$ cat config.mk
export PLATFORM = asap7
export DESIGN_NAME = hazard_ctrl
export DESIGN_NICKNAME = d
export VERILOG_FILES = /design/src/rtl/hazard_ctrl.sv
export SDC_FILE = /design/constraint.sdc
export NUM_CORES = 1
export LEC_CHECK = 0
export ABC_CLOCK_PERIOD_IN_PS = 350
export CAP_MARGIN = 20
export CORE_ASPECT_RATIO = 0.8
export CORE_MARGIN = 1
export CORE_UTILIZATION = 50
export CORNER = TC
export CTS_CLUSTER_SIZE = 24
export DETAILED_ROUTE_END_ITERATION = 10
export DONT_BUFFER_PORTS = 1
export PLACE_DENSITY = 0.66
export SYNTH_ARGS = -nofsm -noshare
export SYNTH_HDL_FRONTEND = slang
export SYNTH_SLANG_ARGS = --single-unit
$ cat constraint.sdc
# times in ps, capacitances in fF
create_clock -name clk -period 350 [get_ports clk]
set_clock_uncertainty 5 [all_clocks]
set_input_delay 52.5 -clock clk [delete_from_list [all_inputs] [get_ports clk]]
set_output_delay 52.5 -clock clk [all_outputs]
set_load 1 [all_outputs]
$ cat src/rtl/hazard_ctrl.sv
// Pipeline hazard controller: RAW-hazard bubble insertion, taken-jump flush,
// external freeze, and saturating performance counters for stalls and flushes.
module hazard_ctrl #(
    parameter int unsigned EX_BUBBLES = 2,
    parameter int unsigned WB_BUBBLES = 1
) (
    input  logic        clk,
    input  logic        rst,
    input  logic [5:0]  rs1_id,
    input  logic [5:0]  rs2_id,
    input  logic        rs1_used,
    input  logic        rs2_used,
    input  logic [5:0]  rd_ex,
    input  logic        regWrite_ex,
    input  logic [5:0]  rd_wb,
    input  logic        regWrite_wb,
    input  logic        jump_ex,
    input  logic        ext_stall,
    output logic        pc_write,
    output logic        ifid_write,
    output logic        ifid_flush,
    output logic        idex_bubble,
    output logic        pipe_hold,
    output logic        state,
    output logic [15:0] stall_cycles,
    output logic [15:0] flush_cycles
);

    typedef enum logic {StRun, StStall} state_e;

    localparam logic [2:0] ExLoad = 3'(EX_BUBBLES - 1);
    localparam logic [2:0] WbLoad = 3'(WB_BUBBLES - 1);

    state_e      state_q, state_d;
    logic [2:0]  cnt_q, cnt_d;
    logic [15:0] stall_q, stall_d, flush_q, flush_d;
    logic        hit_ex, hit_wb;
    logic [15:0] stall_inc, flush_inc;

    assign hit_ex = regWrite_ex & ((rs1_used & (rs1_id == rd_ex)) |
                                   (rs2_used & (rs2_id == rd_ex)));
    assign hit_wb = regWrite_wb & ((rs1_used & (rs1_id == rd_wb)) |
                                   (rs2_used & (rs2_id == rd_wb)));

    assign stall_inc = (stall_q == 16'hFFFF) ? stall_q : stall_q + 16'd1;
    assign flush_inc = (flush_q == 16'hFFFF) ? flush_q : flush_q + 16'd1;

    always_comb begin
        pc_write    = 1'b1;
        ifid_write  = 1'b1;
        ifid_flush  = 1'b0;
        idex_bubble = 1'b0;
        pipe_hold   = 1'b0;
        state_d     = state_q;
        cnt_d       = cnt_q;
        stall_d     = stall_q;
        flush_d     = flush_q;
        if (rst) begin
            // State is already forced by the async reset; outputs kill the pipe.
            pc_write    = 1'b0;
            ifid_write  = 1'b0;
            ifid_flush  = 1'b1;
            idex_bubble = 1'b1;
        end else if (ext_stall) begin
            pc_write   = 1'b0;
            ifid_write = 1'b0;
            pipe_hold  = 1'b1;
        end else if (jump_ex) begin
            ifid_flush  = 1'b1;
            idex_bubble = 1'b1;
            state_d     = StRun;
            cnt_d       = 3'd0;
            flush_d     = flush_inc;
        end else if (state_q == StStall) begin
            // Comparators are ignored here; the countdown alone ends the stall.
            pc_write    = 1'b0;
            ifid_write  = 1'b0;
            idex_bubble = 1'b1;
            cnt_d       = (cnt_q == 3'd0) ? 3'd0 : cnt_q - 3'd1;
            if (cnt_q <= 3'd1) state_d = StRun;
            stall_d     = stall_inc;
        end else if (hit_ex || hit_wb) begin
            pc_write    = 1'b0;
            ifid_write  = 1'b0;
            idex_bubble = 1'b1;
            cnt_d       = hit_ex ? ExLoad : WbLoad;
            state_d     = (cnt_d != 3'd0) ? StStall : StRun;
            stall_d     = stall_inc;
        end
    end

    always_ff @(posedge clk or posedge rst) begin
        if (rst) begin
            state_q <= StRun;
            cnt_q   <= 3'd0;
            stall_q <= 16'd0;
            flush_q <= 16'd0;
        end else begin
            state_q <= state_d;
            cnt_q   <= cnt_d;
            stall_q <= stall_d;
            flush_q <= flush_d;
        end
    end

    assign state        = (state_q == StStall);
    assign stall_cycles = stall_q;
    assign flush_cycles = flush_q;

endmodule

==> results of run 1 <==
==> repair_timing <==
| item | 4_1_cts | 5_1_grt |
|---|---|---|
| hold endpoints to repair | 1 | 1 |
| resized for setup | 0 | 0 |
| hold buffers | 1 | 1 |
| setup endpoints to repair | 2 | 0 |
==> kinds of logic (layout without fill, tap and decap cells) <==
kind of cell	Yosys count	count (layout)	synth area share (%)
and+or+nand+nor	77	77	22.1
buffers and inverters	47	57	6.97
other	1	36	0.131
AOI/OAI and AO/OA	27	28	9.07
DFF	36	36	40.8
xor gates and xnor gates	43	43	20.9
==> layer usage <==
metal / vias to the layer above / share of wire, % / wire length [um] / GRT usage, %
M4: 41 / 14 / 90 / 4.13
M1: 808 / - / - / -
M6: 0 / 0 / 0 / 0
M3: 168 / 43 / 270 / 13.5
M5: 0 / 6.6 / 41 / 2.68
M7: - / 0 / 0 / 0
M2: 1155 / 36 / 222 / 16.4
==> layout by cell type, fill, tap and decap left out, drive strengths merged <==
master and count:
BUF 15, AND2 3, OA211 1, XOR2 1, NAND2 6, NOR3 1, OR3 9, OA21 3
AND4 5, OR4 13, OR2 7, DFFASRHQN 36, XNOR2 42, NOR2 12, AOI21 7, OAI21 5
NAND3 1, AND3 13, AO21 7, OR5 2, AO211 2, AO32 2, INV 42, TIEHI 36
AO22 1, AND5 5
==> power by group through the flow <==
| stage | Sequential, mW | Combinational [mW] | Clock [mW] |
|---|---|---|---|
| after global placement | 0.137 | 0.0852 | 0 |
| final | 0.134 | 0.0855 | 0.0718 |
| after detailed placement | 0.137 | 0.0854 | 0 |
| after CTS | 0.134 | 0.0863 | 0.0732 |
| after floorplan | 0.138 | 0.0713 | 0 |
| after global routing | 0.135 | 0.0900 | 0.0768 |
==> worst max-delay path: stages, from the launching register on <==
cell	delay, ps
DFFASRHQNx1	80
INVx1	28
AO21x1	29
AO211x2	43
INVx1	13
OA21x2	29
==> layout make-up <==
cell class,instances,area share [%]
clock buffer,7,1.71
clock inverter,1,0.194
inverter,41,4.81
multi-input combinational,148,47.0
sequential,36,36.3
tap,52,4.03
tie,36,4.19
timing repair buffer,8,1.78
==> path summary, 6_finish.rpt <==
kind / endpoint / slack (ps) / from / cells after the start
worst max register to register: stall_cycles[7] / 27 / stall_cycles[10] / 6
worst min register to register: flush_cycles[15] / 55 / flush_cycles[15] / 1
worst min-delay path: cnt_q[2] / 6 / rst / 2
max in group asynchronous: cnt_q[0] / 288 / rst / 2
worst max-delay path: ifid_write / 18 / state / 5
min in group asynchronous: flush_cycles[12] / 10 / rst / 2
==> sequential cells by signal, summed over array words and instances, names as in the netlist <==
name,cells
stall_cycles,16
cnt_q,3
state,1
flush_cycles,16
==> through the flow <==
stage               util, %  instance area [sq um]  setup slack (ps)
floorplan                 -                   35.0              31.7
global placement       57.3                   36.5              34.1
detailed placement     57.3                   36.5              30.5
CTS                    58.9                   37.5              11.7
global route           59.0                   37.6             0.179
finish                 59.0                   37.6              17.6
==> impl_metrics.ini, run 1 <==
[setup_path]
endpoint_kind = primary output
arrival_ps = 275
critPathKind = register to primary output
path_max_fanout = 10
cp-start-kind = register
worst_ep_required_time_ps = 293

[global_routing]
grt_pass1_vias = 2020
grt.total_usage_pct = 7.43
grt_max_degree = 37
gr-total-overflow = 0
grt_pass1_wl_um = 983

[power_and_ir_drop]
p_int_mw = 0.192
p_per_area_nw_per_um2 = 7740
power.total_mw = 0.291
power_leakage_nw = 26.0
p_switching_mw = 0.0989
vdd_ir_drop_max_uv = 2630
pwr-share-clk_pct = 24.7
power.share.sequential_pct = 46.0
p_comb_share_pct = 29.4
p_sw_share_pct = 34.0

[clock_network]
cts_tree = built
cts_buffer_depth = 2
root_buffer = BUFx2
postCtsSetupBuffers = 0
clock_latency_ps = 52
clock_sinks = 36
numCtsBuffers = 5
clk_pin_slew_ps = 36
cts_max_level = 2

[finish]
n_antenna_cell = 0
layout.cells.non_filler = 329
fin_nets = 308
multiInputGateArea_sq_um = 17.7
drive_gt1_share_pct = 26.0
area_growth_pct = 12.4
fillCellCount = 353
seqCellArea_sq_um = 13.6

[yosys]
netlist_top_cells_count = 40 x INVx1, 36 x DFFASRHQNx1, 35 x XNOR2x2, 12 x NOR2x1, 12 x OR4x1
syn_inst = 231
yosys.area.top_type = DFFASRHQNx1
synth_top_area_share_pct = 40.8
synth_area_sq_um = 33.4
synthDistinctLibCells = 32
synthArstFlopShare_pct = 100
ys.flop_type = DFFASRHQNx1
synth_most_common_cell = INVx1
yosys_register_bits = 36
ys_warn_count = 1
synth.area.top_cells = DFFASRHQNx1 41%, XNOR2x2 17%, INVx1 5.2%, OR4x1 3.7%, XNOR2x1 3.7%
syn_avg_cell_area_sq_um = 0.145
synth-seq-area-share_pct = 40.8

[flow_run]
drv_cap = 0

[placement]
gp_congestion = 0.507
port_buffers = 0
dp_hpwl_um = 486
dp_cells = 318

[routing]
drt_iter0_drc = 66
route.detailed.drc = 0
viasPerCell = 6.60
vias = 2172
drt-total-wl_um = 624
first_pass_iters = 3
ant_nets = 0
wl_per_cell_um = 1.90

[run_status]
status = finished clean

[floorplanning]
chipHeight_um = 9.32
ios = 70
start_util_pct = 52.5
dieArea_sq_um = 104
fp.coreArea_sq_um = 63.7
die_w_um = 11.1
rows = 26

[timing]
drv_slew = 0
hold-worst-slack_ps = 5.73
hold_viol = 0
rsz0062_at_grt = no
max-slew-margin-rel_pct = 65.3
setup_viol = 0
min_period_ps = 332
max_freq_ghz = 3.01
fin_setup_tns_ps = 0
worst_pin_slew_ps = 111
period_share_pct = 95.0

[min_path]
hp-class = input pin to register
Note: power is estimated with default switching activity, not from simulation.
==> run 2, diff against run 1 <==
--- a/config.mk
+++ b/config.mk
@@ -5,7 +5,7 @@
 export SDC_FILE = /design/constraint.sdc
 export NUM_CORES = 1
 export LEC_CHECK = 0
-export ABC_CLOCK_PERIOD_IN_PS = 350
+export ABC_CLOCK_PERIOD_IN_PS = 340
 export CAP_MARGIN = 20
 export CORE_ASPECT_RATIO = 0.8
 export CORE_MARGIN = 1
==> constraint.sdc (replaced) <==
# times in ps, capacitances in fF
create_clock -name clk -period 340 [get_ports clk]
set_clock_uncertainty 5 [all_clocks]
set_input_delay 51 -clock clk [delete_from_list [all_inputs] [get_ports clk]]
set_output_delay 51 -clock clk [all_outputs]
set_load 1 [all_outputs]
==> run 2 against run 1 <==
Net effect:
- non-clock buffer count rose by 6
- die area did not move
- hold slack got worse by 2.0 ps
- combinational power rose by 9.1%
- total power rose by 4.1%
- largest cell class unchanged
- highest routed layer unchanged
==> impl_metrics.ini, run 2 (same netlist as run 1, synthesis figures left out) <==
[run_status]
status = finished clean

[power_and_ir_drop]
p_per_area_nw_per_um2 = 7950
pwr-share-clk_pct = 24.3
power.share.sequential_pct = 44.9
p_comb_share_pct = 30.8
power.total_mw = 0.303
p_sw_share_pct = 33.8
p_int_mw = 0.201
p_switching_mw = 0.102
power_leakage_nw = 27.0
vdd_ir_drop_max_uv = 2720

[clock_network]
cts_max_level = 2
numCtsBuffers = 5
root_buffer = BUFx2
cts_tree = built
clk_pin_slew_ps = 34
cts_buffer_depth = 2
clock_sinks = 36
ctsResizeCount = 0
clock_latency_ps = 53

[timing]
period_share_pct = 96.3
max_freq_ghz = 3.05
min_period_ps = 327
worst_pin_slew_ps = 113
hold_viol = 0
max-slew-margin-rel_pct = 64.6
setup_slack_ps = 12.5
drv_slew = 0
setup_viol = 0

[finish]
layout_common_cells = 40 x INVx1, 36 x DFFASRHQNx1, 36 x TIEHIx1
mostFrequentLayoutCell = INVx1
n_antenna_cell = 0
fillCellCount = 353
drive_gt1_share_pct = 27.6
seqCellArea_sq_um = 13.6
multiInputGateArea_sq_um = 17.7
finish.utilization_pct = 59.8
area_growth_pct = 13.9
fin_nets = 314

[setup_path]
crit_slowest_cell = DFFASRHQNx1
cp-start-kind = register
endpoint_kind = primary output
path_max_fanout = 10
path_cells = INVx1 -> AO21x1 -> AO211x2 -> INVx1 -> OA21x2
critical-path-top-delay-family = compound AO/OA/AOI/OAI gates
path_buf_inv = 2
cp_common_cell = INVx1
critPathKind = register to primary output
arrival_ps = 271
cp_slowest_stage_delay_ps = 76
worst_ep_required_time_ps = 284

[floorplanning]
dieArea_sq_um = 104
start_util_pct = 52.5
fp.coreArea_sq_um = 63.7
rows = 26
ios = 70
chipHeight_um = 9.32
die_w_um = 11.1

[global_routing]
grt_max_degree = 37
grt_pass1_wl_um = 979
gr-total-overflow = 0
grt_pass1_vias = 2039
grt.total_usage_pct = 7.41

[placement]
pre_cts_slack_ps = 17.3
gp_congestion = 0.512
dp_hpwl_um = 486
port_buffers = 0

[routing]
drt_iter0_drc = 52
wl_per_cell_um = 1.88
m3WireLength_um = 272
top_layer = M5
first_pass_iters = 3
viasPerCell = 6.44
route.detailed.drc = 0
drt-m2-wl_um = 225
ant_nets = 0
drt-total-wl_um = 631
wl_m4_um = 90
vias = 2159

[min_path]
hp-class = input pin to register

[flow_run]
drv_cap = 0
-- run 2: cell count changes in the layout (fill, tap and decap cells not counted) --
cell / delta
BUFx3: +6
-- run 2: final cells by class --
class	count	area share [%]
clock buffer	7	1.68
clock inverter	1	0.191
inverter	41	4.74
multi-input combinational	148	46.3
sequential	36	35.8
tap	52	3.98
tie	36	4.13
timing repair buffer	14	3.14
-- run 2: what timing repair did --
action                     4_1_cts  5_1_grt
hold endpoints to repair         1        2
setup buffers                    0        2
pin swaps                        1        0
setup endpoints to repair        3        2
hold buffers                     1        1
gates cloned                     1        0
-- run 2: routing by layer --
metal / track usage, % / vias to the layer above
M3: 13.2 / 160
M2: 16.0 / 1139
M4: 4.56 / 42
M6: 0 / 0
M5: 3.00 / 0
M1: - / 818
M7: 0 / -
-- run 2: final timing paths --
kind | cells past startpoint | slack, ps | to | startpoint
max in group asynchronous | 2 | 282 | stall_cycles[8] | rst
min in group asynchronous | 2 | 8 | cnt_q[2] | rst
hold reg to reg | 1 | 55 | flush_cycles[15] | flush_cycles[15]
setup / recovery | 5 | 13 | pc_write | state
hold / removal | 2 | 4 | cnt_q[2] | rst
setup reg to reg | 6 | 17 | flush_cycles[7] | flush_cycles[2]
-- run 2: power groups by stage --
stage	logic, mW	clock network (mW)	registers, mW
after floorplan	0.0734	0	0.142
after global placement	0.0927	0	0.140
after detailed placement	0.0934	0	0.140
after CTS	0.0942	0.0744	0.136
after global routing	0.0983	0.0784	0.137
final	0.0933	0.0738	0.136
-- run 2: per-stage QoR --
stage | hold WS, ps | std cells | TNS (ps) | area [sq um]
6_report | 3.75 | 335 | 0 | 38.1
4_1_cts | 0.600 | 332 | 0 | 37.9
3_3_place_gp | 56.3 | 322 | 0 | 36.8
2_1_floorplan | 53.4 | 266 | 0 | 35.0
3_5_place_dp | 57.1 | 322 | 0 | 36.8
5_1_grt | 1.98 | 335 | -0.0388 | 38.1
==> run 3, diff against run 2 <==
--- a/config.mk
+++ b/config.mk
@@ -5,7 +5,7 @@
 export SDC_FILE = /design/constraint.sdc
 export NUM_CORES = 1
 export LEC_CHECK = 0
-export ABC_CLOCK_PERIOD_IN_PS = 340
+export ABC_CLOCK_PERIOD_IN_PS = 370
 export CAP_MARGIN = 20
 export CORE_ASPECT_RATIO = 0.8
 export CORE_MARGIN = 1
==> constraint.sdc (replaced) <==
# times in ps, capacitances in fF
create_clock -name clk -period 370 [get_ports clk]
set_clock_uncertainty 5 [all_clocks]
set_input_delay 55.5 -clock clk [delete_from_list [all_inputs] [get_ports clk]]
set_output_delay 55.5 -clock clk [all_outputs]
set_load 1 [all_outputs]
==> run 3 against run 2 <==
Net effect:
- hold slack better by 1.2 ps
- highest routed layer unchanged
- wire length down 0.32%
- total power down 10%
- combinational power down 22%
- largest power group unchanged
- global-route usage down 0.23 points
- clock power down 5.7%
- die area unchanged
- worst setup slack better by 14 ps
- final area down 2.7%
- sequential power down 5%
- critical path depth unchanged
==> impl_metrics.ini, run 3 (same netlist as run 1, synthesis figures left out) <==
[global_routing]
gr-total-overflow = 0
top_usage_layer = M2
grt_max_degree = 37
grt.total_usage_pct = 7.18
grt_pass1_wl_um = 942
use_m2_pct = 15.2
m3_usage_pct = 12.6
grt_pass1_vias = 2003
grt_use_m4_pct = 4.48

[finish]
layout_common_cells = 40 x INVx1, 36 x DFFASRHQNx1, 36 x TIEHIx1
area_growth_pct = 10.9
drive_gt1_share_pct = 24.4
fillCellCount = 347
n_antenna_cell = 0
mostFrequentLayoutCell = INVx1
fin_nets = 302

[clock_network]
cts_buffer_depth = 2
postCtsSetupBuffers = 0
cts_tree = built
clock_latency_ps = 55
clock_sinks = 36
cts_max_level = 2
clk_pin_slew_ps = 35
root_buffer = BUFx2
numCtsBuffers = 5

[floorplanning]
fp.coreArea_sq_um = 63.7
die_w_um = 11.1
ios = 70
dieArea_sq_um = 104
start_util_pct = 52.5
rows = 26
chipHeight_um = 9.32

[timing]
rsz0062_at_grt = no
worst_pin_slew_ps = 113
drv_slew = 0
max-slew-margin-rel_pct = 64.7
fin_setup_tns_ps = 0
max_freq_ghz = 2.91
setup_viol = 0
min_period_ps = 343
period_share_pct = 92.8
hold_viol = 0

[routing]
ant_nets = 0
drt_iter0_drc = 58
viasPerCell = 6.76
route.detailed.drc = 0
vias = 2183
first_pass_iters = 3
wl_per_cell_um = 1.95
drt-total-wl_um = 629

[setup_path]
r2r_start = flush_cycles[1]
cp_slowest_stage_delay_ps = 82
endpoint_kind = primary output
worst_ep_required_time_ps = 310
arrival_ps = 283
critPathKind = register to primary output
path_max_fanout = 10
crit_slowest_cell = DFFASRHQNx1
cp-start-kind = register
critical-path-top-delay-family = compound AO/OA/AOI/OAI gates
reg2reg_depth = 6
path_buf_inv = 2
rrSetupSlack_ps = 42
cp_common_cell = INVx1
r2r-end = flush_cycles[7]
path_cells = INVx1 -> AO21x1 -> AO211x2 -> INVx1 -> OA21x2

[placement]
port_buffers = 0
gp_congestion = 0.511
dp_hpwl_um = 481

[power_and_ir_drop]
p_int_mw = 0.176
power.share.sequential_pct = 47.5
power.total_mw = 0.272
p_sw_share_pct = 35.1
p_switching_mw = 0.0956
power_leakage_nw = 25.1
pwr-share-clk_pct = 25.6
p_per_area_nw_per_um2 = 7330
p_comb_share_pct = 26.9
vdd_ir_drop_max_uv = 2420

[min_path]
whs_path_depth = 2
holdPathEnd = cnt_q[1]
hp-start = jump_ex
hp-class = input pin to register

[run_status]
status = finished clean

[flow_run]
drv_cap = 0
run 3: repair_timing:
| item | CTS | global route |
|---|---|---|
| hold buffers | 1 | 0 |
| resized for setup | 0 | 0 |
| setup endpoints to repair | 0 | 2 |
| hold endpoints to repair | 1 | 0 |
run 3: worst max path at each step:
| stage | slack [ps] | cells past startpoint | from | to |
|---|---|---|---|---|
| 2_1_floorplan | 46 | 8 | rs2_id[0] | pc_write |
| 3_3_place_gp | 43 | 6 | flush_cycles[1] | flush_cycles[7] |
| 4_1_cts | 12 | 5 | state | ifid_write |
| 3_5_place_dp | 40 | 6 | flush_cycles[1] | flush_cycles[7] |
| 5_1_grt | 16 | 5 | state | ifid_write |
| 6_report | 27 | 5 | state | ifid_write |
run 3: area by class of cell:
class | instances | area [sq um] | share of cell area, %
inverters | 41 | 1.81 | 4.87
well taps | 52 | 1.52 | 4.09
clock buffers | 6 | 0.569 | 1.53
clock inverters | 2 | 0.160 | 0.432
repair buffers | 2 | 0.160 | 0.432
flip-flops and latches | 36 | 13.6 | 36.8
tie cells | 36 | 1.57 | 4.25
multi-input cells | 148 | 17.7 | 47.6
run 3: power groups by stage:
stage | clock [mW] | combinational (mW) | sequential, mW
finish | 0.0696 | 0.0731 | 0.129
global placement | 0 | 0.0726 | 0.132
global route | 0.0746 | 0.0770 | 0.131
floorplan | 0 | 0.0674 | 0.130
CTS | 0.0700 | 0.0735 | 0.129
detailed placement | 0 | 0.0730 | 0.133
run 3: through the flow:
stage	utilization, %	instances	cell area (sq um)	hold WS (ps)	setup slack (ps)
2_1_floorplan	-	266	35.0	53.4	45.7
3_3_place_gp	56.6	313	36.1	56.1	42.9
3_5_place_dp	56.6	313	36.1	56.8	40.5
4_1_cts	57.9	322	36.9	3.39	12.0
5_1_grt	58.2	323	37.1	1.76	15.8
6_report	58.2	323	37.1	4.99	26.7
run 3: worst register-to-register path, stage by stage (launching register included):
cell and delay (ps):
DFFASRHQNx1 80, OR4x1 49, OR5x1 63, NOR3x1 27
OR2x2 37, OR3x1 29, XNOR2x1 24
run 3: per-layer routing:
layer,up-vias,wire (um)
M7,-,0
M6,0,0
M5,0,46
M4,44,83
M3,160,270
M2,1183,230
M1,796,-
